--- config.mk ---
export PLATFORM = asap7
export DESIGN_NAME = reorder_buffer
export DESIGN_NICKNAME = d
export VERILOG_FILES = /design/src/rtl/reorder_buffer_pkg.sv /design/src/rtl/reorder_buffer.sv
export SDC_FILE = /design/constraint.sdc
export NUM_CORES = 1
export LEC_CHECK = 0
export BUFFER_PORTS_ARGS = -buffer_cell BUFx4_ASAP7_75t_R
export CORE_AREA = 1.5 1.5 22 27.3
export CORNER = BC
export DETAILED_ROUTE_END_ITERATION = 10
export DIE_AREA = 0 0 23.5 28.8
export PLACE_DENSITY = 0.81
export SKIP_CTS_REPAIR_TIMING = 1
export SYNTH_ARGS = -nofsm -noshare
export SYNTH_HDL_FRONTEND = slang
export SYNTH_SLANG_ARGS = --single-unit
--- constraint.sdc ---
# times in ps, capacitances in fF
create_clock -name clk -period 450 [get_ports clk]
set_clock_uncertainty 10 [all_clocks]
set_input_delay 45 -clock clk [delete_from_list [all_inputs] [get_ports clk]]
set_output_delay 45 -clock clk [all_outputs]
set_load 10 [all_outputs]
--- src/rtl/reorder_buffer_pkg.sv ---
// Shared types and sizes for the reorder buffer and the blocks around it.
//   ROB_WIDTH   : log2 of the ROB entry count (tag width)
//   REG_WIDTH   : architectural register index width
//   DATA_WIDTH  : result width carried on the CDB
//   cdb_t       : common data bus broadcast {valid, tag, data}
//   rob_entry_t : one ROB slot {done, has_dest, arch_num, data}
package reorder_buffer_pkg;

  localparam int ROB_WIDTH  = 3;
  localparam int REG_WIDTH  = 5;
  localparam int DATA_WIDTH = 32;

  typedef struct packed {
    logic                  valid;
    logic [ROB_WIDTH-1:0]  tag;
    logic [DATA_WIDTH-1:0] data;
  } cdb_t;

  typedef struct packed {
    logic                  done;
    logic                  has_dest;
    logic [REG_WIDTH-1:0]  arch_num;
    logic [DATA_WIDTH-1:0] data;
  } rob_entry_t;

endpackage

--- src/rtl/reorder_buffer.sv ---
// Circular reorder buffer: allocates tags at issue, captures CDB results,
// retires entries in program order and serves operands of finished but
// not yet committed instructions.
//
// Ports:
//   clk, reset        : clock, synchronous active-high reset (flushes ROB)
//   issue             : dispatch request; accepted when issue && issue_ready
//   issue_ready       : ROB not full (uses pre-retire occupancy)
//   issue_has_dest    : instruction writes an architectural register
//   issue_arch_num    : destination register index
//   issue_tag         : tag for the accepted issue (current tail)
//   cdb               : result broadcast {valid, tag, data}
//   read_tag[2]       : operand tags from the rename lookup
//   rob_read[2]       : {valid = result available, tag = read_tag, data}
//   retire            : head entry leaves this cycle
//   commit            : retire with a destination register
//   commit_arch_num   : head destination index
//   commit_tag        : head index
//   commit_data       : head result
//
// Handshake: an issue transfers on a clock edge where issue && issue_ready
// are both high; issue_ready does not depend on issue or on retire.
module reorder_buffer #(
  parameter int ROB_WIDTH = reorder_buffer_pkg::ROB_WIDTH,
  parameter int REG_WIDTH = reorder_buffer_pkg::REG_WIDTH
) (
  input  logic                          clk,
  input  logic                          reset,
  input  logic                          issue,
  output logic                          issue_ready,
  input  logic                          issue_has_dest,
  input  logic [REG_WIDTH-1:0]          issue_arch_num,
  output logic [ROB_WIDTH-1:0]          issue_tag,
  input  reorder_buffer_pkg::cdb_t      cdb,
  input  logic [ROB_WIDTH-1:0]          read_tag [2],
  output reorder_buffer_pkg::cdb_t      rob_read [2],
  output logic                          retire,
  output logic                          commit,
  output logic [REG_WIDTH-1:0]          commit_arch_num,
  output logic [ROB_WIDTH-1:0]          commit_tag,
  output logic [31:0]                   commit_data
);

  localparam int DEPTH = 1 << ROB_WIDTH;

  logic [ROB_WIDTH-1:0]           head;
  logic [ROB_WIDTH-1:0]           tail;
  logic [ROB_WIDTH:0]             count;
  reorder_buffer_pkg::rob_entry_t entries [DEPTH];

  logic empty;
  logic full;
  logic issue_fire;

  assign empty       = (count == '0);
  // count only reaches its top bit when every slot is occupied
  assign full        = count[ROB_WIDTH];
  assign issue_ready = !full;
  assign issue_fire  = issue && !full;
  assign issue_tag   = tail;

  assign retire          = !empty && entries[head].done;
  assign commit          = retire && entries[head].has_dest;
  assign commit_arch_num = entries[head].arch_num;
  assign commit_tag      = head;
  assign commit_data     = entries[head].data;

  always_ff @(posedge clk) begin
    if (reset) begin
      head  <= '0;
      tail  <= '0;
      count <= '0;
      for (int i = 0; i < DEPTH; i++) begin
        entries[i].done <= 1'b0;
      end
    end else begin
      // Clearing done on retire keeps a freed slot from looking finished.
      if (retire) begin
        entries[head].done <= 1'b0;
        head               <= head + ROB_WIDTH'(1);
      end
      if (issue_fire) begin
        entries[tail].done     <= 1'b0;
        entries[tail].has_dest <= issue_has_dest;
        entries[tail].arch_num <= issue_arch_num;
        tail                   <= tail + ROB_WIDTH'(1);
      end
      // The CDB only targets allocated slots, so it never collides with the
      // tail slot being allocated or the head slot being freed.
      if (cdb.valid) begin
        entries[cdb.tag].done <= 1'b1;
        entries[cdb.tag].data <= cdb.data;
      end
      case ({issue_fire, retire})
        2'b10:   count <= count + (ROB_WIDTH+1)'(1);
        2'b01:   count <= count - (ROB_WIDTH+1)'(1);
        default: count <= count;
      endcase
    end
  end

  // Operand read: a result on the CDB this cycle wins over the stored entry.
  always_comb begin
    for (int i = 0; i < 2; i++) begin
      rob_read[i].tag = read_tag[i];
      if (cdb.valid && (cdb.tag == read_tag[i])) begin
        rob_read[i].valid = 1'b1;
        rob_read[i].data  = cdb.data;
      end else begin
        rob_read[i].valid = entries[read_tag[i]].done;
        rob_read[i].data  = entries[read_tag[i]].data;
      end
    end
  end

endmodule
==> out/qor.log, run 1 <==
INFO  logic_synthesis post_syn_nets=2815
INFO  cts            tritoncts.num_buffers=18
INFO  timing         totalNegativeSetupSlack=0ps
INFO  finish         antenna-diode-count=0
INFO  power          power.ir.vdd_worst=5.57mV
INFO  timing         grt_setup_unrepaired=false
INFO  logic_synthesis synth-warning-count=1
INFO  timing         slew-limit-headroom=12.2%
INFO  floorplan      initial_core_util=59.2%
INFO  logic_synthesis synthesis.area=311squm
INFO  hold_path      timing.hold.worst.class=in2reg
INFO  power          pwr_density_cell=12700nW/um^2
INFO  finish         multiInputGateArea=185squm
INFO  finish         register_area=94.8squm
INFO  logic_synthesis ys_ff_latch=325
INFO  route          drt_first_pass_iters=4
INFO  timing         post_route_hold_slack=2.26ps
INFO  route          drtIter0Drc=807
INFO  timing         worst_slack=15.8ps
INFO  global_routing grt_pass1_vias=22300
INFO  timing         setup_viol=0
INFO  global_routing wire_length_of_the_first_global_routing_pass=12.2mm
INFO  power          post-layout-total-power=4.21mW
INFO  place          dp_hpwl=5.10mm
INFO  route          drt_wl_total=8.23mm
INFO  critical_path  capturing_element_type_of_the_critical_path=primary output
INFO  cts            cts.reportedPaths.clkPinSlew=18ps
INFO  cts            cts_htree_levels=1
INFO  logic_synthesis synthesized_instance_count=2763
INFO  finish         area_growth_syn_to_layout=6.48%
INFO  cts            cts-root-buf=BUFx8
INFO  floorplan      num_io_pins=169
INFO  logic_synthesis synth_top_area_cell=DFFHQNx1
INFO  logic_synthesis synth_largest_type_area_fraction=30.5%
INFO  finish         layout-drive-gt1-share=34.1%
INFO  cts            clock_latency=68ps
INFO  logic_synthesis ys_dominant_reg_cell=DFFHQNx1
INFO  place          gp_congestion=0.588
INFO  logic_synthesis syn_avg_cell_area=0.112squm
INFO  timing         max_freq=2300MHz
INFO  critical_path  timing.critical_path.required=395ps
INFO  critical_path  startpoint_type=register
INFO  power          power.static_leakage=225nW
INFO  cts            cts.path.max_buffers=3
INFO  critical_path  max_fo_critical_path=94
INFO  floorplan      fp.dieH=28.8um
INFO  flow_run       cap_violations=0
INFO  critical_path  critPathTopFamily=compound AO/OA/AOI/OAI gates
INFO  timing         worst_tran_pin_value=281ps
INFO  timing         min_period=434ps
INFO  logic_synthesis synth_top_cells_by_area=DFFHQNx1 31%, OA211x2 14%, NAND2x1 13%
INFO  timing         final_hold_viol_count=0
INFO  route          wl_m3=4.14mm
INFO  global_routing total_congestion_overflow=0
INFO  outcome        run_status=completed
INFO  route          wl_m4=1.22mm
INFO  floorplan      floorplan.rows=95
INFO  global_routing grtUsageTotal=13.9%
INFO  critical_path  critical-path-slowest-cell=DFFHQNx3
INFO  route          route.detailed.wl_per_inst=2.76um
INFO  critical_path  critical_path.max_stage_delay=69ps
INFO  route          routed_via_density=8.60
INFO  floorplan      die_w=23.5um
INFO  logic_synthesis top_post_synthesis_cells_by_count=456 x NAND2x1, 384 x OA211x2, 372 x AO21x1, 325 x DFFHQNx1, 224 x BUFx2
INFO  finish         number_of_filler_instances_in_the_final_layout=2706
INFO  logic_synthesis synthMostInstantiatedCell=NAND2x1
INFO  finish         nets=2837
INFO  logic_synthesis yosys.cell_types.count=33
INFO  critical_path  worstPathBufferInverterCount=2
INFO  place          port_buffers=168
INFO  place          dpl_worst_slack=101ps
INFO  logic_synthesis async_flop_share=0%
INFO  timing         timing_max_transition_violations_final=0
INFO  logic_synthesis synth_seq_area_share=30.5%
INFO  floorplan      fp.dieArea=677squm
INFO  route          drtAntennaViolNets=0
INFO  timing         finalCritPeriodShare=96.5%
INFO  critical_path  start_to_end_type_of_the_worst_setup_path=reg2out
INFO  route          top_layer_used=M7
INFO  cts            cts_sinks=325
INFO  critical_path  worst-endpoint-arrival=379ps
INFO  global_routing grt_start_max_net_pins=95
INFO  floorplan      placeableCoreArea=525squm
INFO  critical_path  crit_path_cell_trace=BUFx6f -> OA211x2 -> OR3x1 -> OA21x2 -> BUFx4
INFO  route          drc_errors=0
INFO  route          vias=25700
INFO  cts            cts_tree=built
INFO  route          routedLengthm2=2.58mm
[placed cells by master (no fill, tap or decap), types with 2 or more instances in the layout]
cell	count
AOI21x1	2
AO21x1	372
OA21x2	118
OR2x2	14
BUFx3	44
OAI21x1	8
BUFx2	56
AND3x2	4
AND2x2	104
NOR2x1	171
BUFx24	4
AND5x1	6
DFFHQNx3	2
INVx1	212
AND4x1	4
INVx3	4
XNOR2x2	3
BUFx5	2
BUFx6f	16
AND3x1	82
NOR3x1	3
OA211x2	384
NAND2x1	456
DFFHQNx1	323
BUFx16f	16
INVx5	2
BUFx8	3
XOR2x2	4
OR5x1	6
BUFx4	166
OR4x1	5
OR3x1	188
[where the power goes]
| part | internal (mW) | leakage (nW) | switching, mW |
|---|---|---|---|
| clock network | 0.505 | 8.26 | 0.414 |
| logic | 0.798 | 167 | 0.775 |
| registers | 1.47 | 49.4 | 0.252 |
[stage by stage]
step | util, % | std cells | instance area, sq um
2_1_floorplan | - | 2763 | 311
3_5_place_dp | 60.6 | 2900 | 318
3_3_place_gp | 60.6 | 2900 | 318
6_report | 63.0 | 2987 | 331
4_1_cts | 62.3 | 2932 | 327
5_1_grt | 63.0 | 2987 | 331
[path summary, 6_finish.rpt]
path,to,slack (ps),depth (start not counted),start
setup / recovery,commit_data[18],16,5,register
hold / removal,entries[6][22],2,3,cdb[22]
setup reg to reg,count[1],118,9,register
hold reg to reg,entries[6][33],35,2,entries[6][33]
[per-layer routing]
metal | up-vias | track usage (%)
M3 | 2271 | 30.2
M5 | 14 | 3.11
M2 | 13700 | 30.7
M4 | 275 | 2.93
M1 | 9462 | -
M7 | - | 0.0329
M6 | 6 | 0.0903
[sequential cells by signal, summed over array words and instances, names as in the netlist, named ones only]
name / count
issue_tag: 3
commit_tag: 3
entries: 312
count: 4
[worst register-to-register path, stage by stage, from the launching register on]
cell and delay (ps):
DFFHQNx3 67, INVx1 15, BUFx3 26, OA211x2 40, OR3x1 47, AND3x1 26, FAx1 42, OR3x1 28
AOI21x1 10, OR4x1 15
[area by class of cell]
cell class              count  area share, %
clock buffers              26           2.37
clock inverters             6          0.225
inverters                 214           2.84
multi-input cells        1943           56.0
flip-flops and latches    325           28.7
well taps                 190           1.67
repair buffers            283           8.27
[kinds of logic (layout without fill, tap and decap cells)]
kind of cell | count (synthesis) | after routing | synth area share [%]
xor gates and xnor gates | 7 | 7 | 0.361
adders and majority gates | 1 | 1 | 0.0657
buffers and inverters | 495 | 529 | 9.94
DFF | 325 | 325 | 30.5
AOI/OAI and AO/OA | 890 | 890 | 29.5
and+or+nand+nor | 1045 | 1045 | 29.7
Power figures use the tool's default switching activity.
==> run 2, diff against run 1 <==
Settings changed: TNS_END_PERCENT set to 50.
Clock period 450 ps to 400 ps, I/O delays scaled along.
==> run 2 against run 1 <==
  * Sequential share of layout area fell by 0.18 points
  * Routed wire length rose by 1.9%
  * Register-to-register slack got worse by 28 ps
  * Final cell count rose by 1.0%
  * First-iteration DRC count rose by 4.1%
  * Global-route usage fell by 0.057 points
  * Critical path type unchanged
  * Highest routed layer unchanged
  * Via count rose by 1.6%
==> out/qor.log, run 2 (synthesized netlist as in run 1, its figures left out) <==
INFO  outcome        run_status=completed
INFO  route          route.detailed.wl_per_inst=2.78um
INFO  critical_path  worst-endpoint-arrival=347ps
INFO  finish         regMostFlops=entries
INFO  floorplan      placeableCoreArea=525squm
INFO  route          drc_errors=0
INFO  critical_path  startpoint_type=register
INFO  timing         finalCritPeriodShare=99.3%
INFO  critical_path  timing.critical_path.required=350ps
INFO  global_routing grt_pass1_vias=22200
INFO  cts            clock_latency=68ps
INFO  floorplan      fp.dieArea=677squm
INFO  finish         antenna-diode-count=0
INFO  cts            cts.reportedPaths.clkPinSlew=18ps
INFO  floorplan      num_io_pins=169
INFO  finish         layout_commonest_cell=NAND2x1
INFO  route          drt_first_pass_iters=6
INFO  critical_path  start_to_end_type_of_the_worst_setup_path=reg2out
INFO  route          vias=26100
INFO  finish         nets=2868
INFO  critical_path  critical_path.max_stage_delay=60ps
INFO  critical_path  max_fo_critical_path=95
INFO  timing         max_freq=2520MHz
INFO  timing         worst_slack=2.93ps
INFO  floorplan      die_w=23.5um
INFO  place          gp_congestion=0.568
INFO  route          drt_wl_total=8.39mm
INFO  cts            cts-root-buf=BUFx8
INFO  timing         final_hold_viol_count=0
INFO  timing         slew-limit-headroom=29.0%
INFO  cts            cts_sinks=325
INFO  route          routed_via_density=8.65
INFO  critical_path  critical-path-slowest-cell=DFFHQNx3
INFO  global_routing grt_start_max_net_pins=96
INFO  floorplan      floorplan.rows=95
INFO  cts            cts.path.max_buffers=3
INFO  floorplan      fp.dieH=28.8um
INFO  floorplan      initial_core_util=59.2%
INFO  power          power.ir.vdd_worst=6.71mV
INFO  cts            cts_htree_levels=1
INFO  place          port_buffers=168
INFO  timing         min_period=397ps
INFO  finish         area_growth_syn_to_layout=7.16%
INFO  place          dp_hpwl=5.16mm
INFO  route          wl_m3=4.32mm
INFO  global_routing wire_length_of_the_first_global_routing_pass=12.2mm
INFO  power          pwr_density_cell=14200nW/um^2
INFO  finish         layout-drive-gt1-share=34.8%
INFO  route          drtIter0Drc=840
INFO  cts            tritoncts.num_buffers=18
INFO  timing         setup_viol=0
INFO  hold_path      timing.hold.worst.class=in2reg
INFO  global_routing grtUsageTotal=13.8%
INFO  timing         totalNegativeSetupSlack=0ps
INFO  critical_path  crit_path_cell_trace=BUFx6f -> OA211x2 -> OR3x1 -> OA21x2 -> BUFx4
INFO  flow_run       cap_violations=0
INFO  finish         largestRegisters=entries (312), count (4)
INFO  timing         worst_tran_pin_value=227ps
INFO  finish         most_frequent_cells_in_the_layout=456 x NAND2x1, 384 x OA211x2, 372 x AO21x1
INFO  cts            cts_tree=built
INFO  critical_path  capturing_element_type_of_the_critical_path=primary output
INFO  timing         grt_setup_unrepaired=false
INFO  finish         largest_register_ff_count=312
INFO  place          dpl_worst_slack=86.3ps
INFO  route          drtAntennaViolNets=0
INFO  global_routing total_congestion_overflow=0
INFO  power          power.static_leakage=226nW
INFO  route          routedLengthm2=2.56mm
INFO  route          wl_m4=1.27mm
INFO  timing         timing_max_transition_violations_final=0
-- run 2: cell count changes in the layout (fill, tap and decap cells not counted) --
cell	change
INVx6	+1
BUFx12	+3
BUFx4f	+1
BUFx24	-2
BUFx6f	-3
BUFx2	+33
INVx5	-2
INVx3	-1
CKINVDCx6p67	+1
-- run 2: per-layer routing --
metal | global-route usage, % | vias to the layer above | part of all wire, %
M3 | 30.7 | 2277 | 52
M1 | - | 9524 | -
M4 | 2.83 | 229 | 15
M7 | 0 | - | 0.036
M6 | 0 | 4 | 0.012
M2 | 30.5 | 14100 | 30
M5 | 2.61 | 8 | 2.7
-- run 2: path summary, 6_finish.rpt --
path	from	to	slack, ps	cells past startpoint
hold reg to reg	entries[6][34]	entries[6][34]	35	2
setup reg to reg	register	count[1]	90	8
setup / recovery	register	commit_data[18]	3	5
hold / removal	cdb[31]	entries[7][31]	2	3
-- run 2: power breakdown --
group,internal [mW],total [mW],switching [mW]
sequential,1.65,1.94,0.281
clock,0.556,1.02,0.469
combinational,0.902,1.78,0.878
total,3.11,4.74,1.63
-- run 2: cell type report --
cell class / instances / area [sq um]
clock inverter: 5 / 0.933
fill: 2777 / 192
tap: 190 / 5.54
sequential: 325 / 94.8
inverter: 214 / 9.40
clock buffer: 27 / 7.70
multi-input combinational: 1943 / 185
timing repair buffer: 314 / 29.4
-- run 2: stage by stage --
stage | power (mW) | hold slack [ps] | utilization (%) | instance area, sq um | instances
final | 4.74 | 1.59 | 63.4 | 333 | 3018
after global routing | 4.84 | 0.702 | 63.4 | 333 | 3018
after CTS | 4.70 | -18.9 | 62.2 | 326 | 2929
after detailed placement | 3.72 | 34.7 | 60.5 | 318 | 2897
after global placement | 3.69 | 34.5 | 60.5 | 318 | 2897
after floorplan | 3.44 | 33.6 | - | 311 | 2763
-- run 2: critical path, delay by kind of cell, from the launching register on --
kind | cells | cell delay (ps)
AOI/OAI and AO/OA | 2 | 72
DFF | 1 | 60
buffers and inverters | 2 | 54
and+or+nand+nor | 1 | 23
==> run 3, diff against run 2 <==
Clock period 400 ps to 370 ps, I/O delays scaled along.
==> run 3 against run 2 <==
  * The run now ends with negative hold slack, negative setup slack unresolved
  * Setup slack got worse by 10 ps
  * Total power rose by 7.3%
  * Sequential share of layout area fell by 0.062 points
  * Worst hold slack got worse by 2.6 ps
  * Critical path depth did not move
  * Clock power rose by 4%
  * Register-to-register slack got worse by 10 ps
  * Combinational power rose by 8%
  * First-iteration DRC count rose by 5.7%
  * Die area did not move
  * Non-clock buffer count rose by 6
==> out/qor.log, run 3 (synthesized netlist as in run 1, its figures left out) <==
INFO  route          drtAntennaViolNets=0
INFO  cts            cts_tree=built
INFO  route          routed_via_density=8.58
INFO  power          power.ir.vdd_worst=7.83mV
INFO  finish         most_frequent_cells_in_the_layout=456 x NAND2x1, 384 x OA211x2, 372 x AO21x1
INFO  route          drc_errors=0
INFO  critical_path  rr_worst_depth=9
INFO  timing         finalCritPeriodShare=102%
INFO  timing         final_hold_viol_count=2
INFO  floorplan      placeableCoreArea=525squm
INFO  critical_path  timing.critical_path.required=323ps
INFO  place          port_buffers=168
INFO  timing         worst_slack=-7.05ps
INFO  place          dp_hpwl=5.19mm
INFO  floorplan      floorplan.rows=95
INFO  route          drt_first_pass_iters=4
INFO  timing         setup_viol=6
INFO  finish         number_of_filler_instances_in_the_final_layout=2769
INFO  hold_path      whs_path_depth=4
INFO  cts            cts.path.max_buffers=3
INFO  global_routing grt_pass1_vias=22100
INFO  timing         worst_tran_pin_value=177ps
INFO  route          vias=25900
INFO  cts            cts-root-buf=BUFx8
INFO  global_routing grt_start_max_net_pins=85
INFO  hold_path      terminating_pin_of_the_worst_hold_path=entries[4][11]
INFO  critical_path  regToRegEndpoint=count[1]
INFO  route          routedLengthm2=2.54mm
INFO  finish         postLayoutCoreUtil=63.6%
INFO  floorplan      die_w=23.5um
INFO  timing         min_period=377ps
INFO  critical_path  max_fo_critical_path=69
INFO  global_routing total_congestion_overflow=0
INFO  timing         slew-limit-headroom=44.5%
INFO  finish         layout_commonest_cell=NAND2x1
INFO  finish         finish.instance_area=334squm
INFO  timing         post_route_hold_slack=-1.04ps
INFO  finish         register_area=94.8squm
INFO  route          drtIter0Drc=888
INFO  finish         multiInputGateArea=185squm
INFO  floorplan      fp.dieH=28.8um
INFO  timing         grt_setup_unrepaired=true
INFO  route          wl_m3=4.31mm
INFO  finish         largest_register_ff_count=312
INFO  floorplan      fp.dieArea=677squm
INFO  place          gp_congestion=0.605
INFO  cts            cts_htree_levels=1
INFO  route          route.detailed.wl_per_inst=2.78um
INFO  cts            cts_sinks=325
INFO  power          pwr_density_cell=15200nW/um^2
INFO  timing         max_freq=2650MHz
INFO  place          postPlaceCellArea=320squm
INFO  place          dpl_worst_slack=59.1ps
INFO  floorplan      num_io_pins=169
INFO  finish         area_growth_syn_to_layout=7.39%
INFO  flow_run       cap_violations=0
INFO  critical_path  capturing_element_type_of_the_critical_path=primary output
INFO  finish         nets=2874
INFO  outcome        violated_checks=negative hold slack, negative setup slack
INFO  outcome        run_status=finished with violations
INFO  cts            tritoncts.num_buffers=18
INFO  cts            cts.reportedPaths.clkPinSlew=24ps
INFO  hold_path      timing.hold.worst.class=in2reg
INFO  hold_path      timing.hold.worst.start=cdb[11]
INFO  critical_path  start_to_end_type_of_the_worst_setup_path=reg2out
INFO  critical_path  startpoint_type=register
INFO  route          wl_m4=1.27mm
INFO  timing         timing_max_transition_violations_final=0
INFO  finish         regMostFlops=entries
INFO  critical_path  worst-endpoint-arrival=330ps
INFO  route          drt_wl_total=8.42mm
INFO  global_routing wire_length_of_the_first_global_routing_pass=12.1mm
INFO  floorplan      initial_core_util=59.2%
INFO  power          power.static_leakage=228nW
INFO  finish         largestRegisters=entries (312), count (4)
INFO  critical_path  regToRegSetupSlack=79ps
INFO  global_routing grtUsageTotal=13.9%
INFO  finish         antenna-diode-count=0
INFO  finish         layout-drive-gt1-share=34.9%
INFO  cts            clock_latency=71ps
## run 3: changes by cell type in the layout (fill, tap and decap cells not counted)
cell / before / now
BUFx2: 89 / 82
BUFx12: 4 / 2
CKINVDCx5p33: 1 / 0
BUFx24: 2 / 3
BUFx3: 44 / 47
BUFx6f: 13 / 22
BUFx4f: 2 / 7
INVx6: 1 / 0
CKINVDCx6p67: 1 / 0
BUFx4: 166 / 165
## run 3: final cells by class
class	count	area share [%]
Tap cell	190	1.66
Clock buffer	29	2.29
Clock inverter	2	0.0437
Inverter	214	2.82
Timing Repair Buffer	320	9.28
Multi-Input combinational cell	1943	55.5
Sequential cell	325	28.4
## run 3: metal layers
metal / track usage (%) / vias up / share of wire, %
M7: 0 / - / 0
M6: 0 / 2 / 0
M5: 3.39 / 2 / 3.5
M4: 2.82 / 280 / 15
M3: 30.5 / 2313 / 51
M2: 30.3 / 13800 / 30
M1: - / 9535 / -
## run 3: stage by stage
stage	TNS (ps)	total power, mW	std cells
2_1_floorplan	0	3.72	2763
3_3_place_gp	0	4.00	2910
3_5_place_dp	0	4.02	2910
4_1_cts	-2.90	5.05	2941
5_1_grt	-4.41	5.19	3023
6_report	-27.3	5.09	3023
## run 3: power breakdown
part           switching, mW  internal [mW]  leakage (nW)
Clock                  0.484          0.578          7.62
Combinational          0.951          0.975           171
Sequential             0.308           1.79          49.4
Total                   1.74           3.34           228
## run 3: critical path, stage by stage, from the launching register on
cell,delay (ps)
DFFHQNx3,66
BUFx24,30
OA211x2,45
OR3x1,21
OA21x2,13
BUFx4,25
## run 3: worst max-delay path by stage
| stage | to | slack (ps) |
|---|---|---|
| after floorplan | count[1] | 95 |
| final | commit_data[16] | -7 |
| after CTS | commit | -3 |
| after global placement | rob_read[67] | 60 |
| after global routing | commit | -2 |
| after detailed placement | rob_read[39] | 59 |
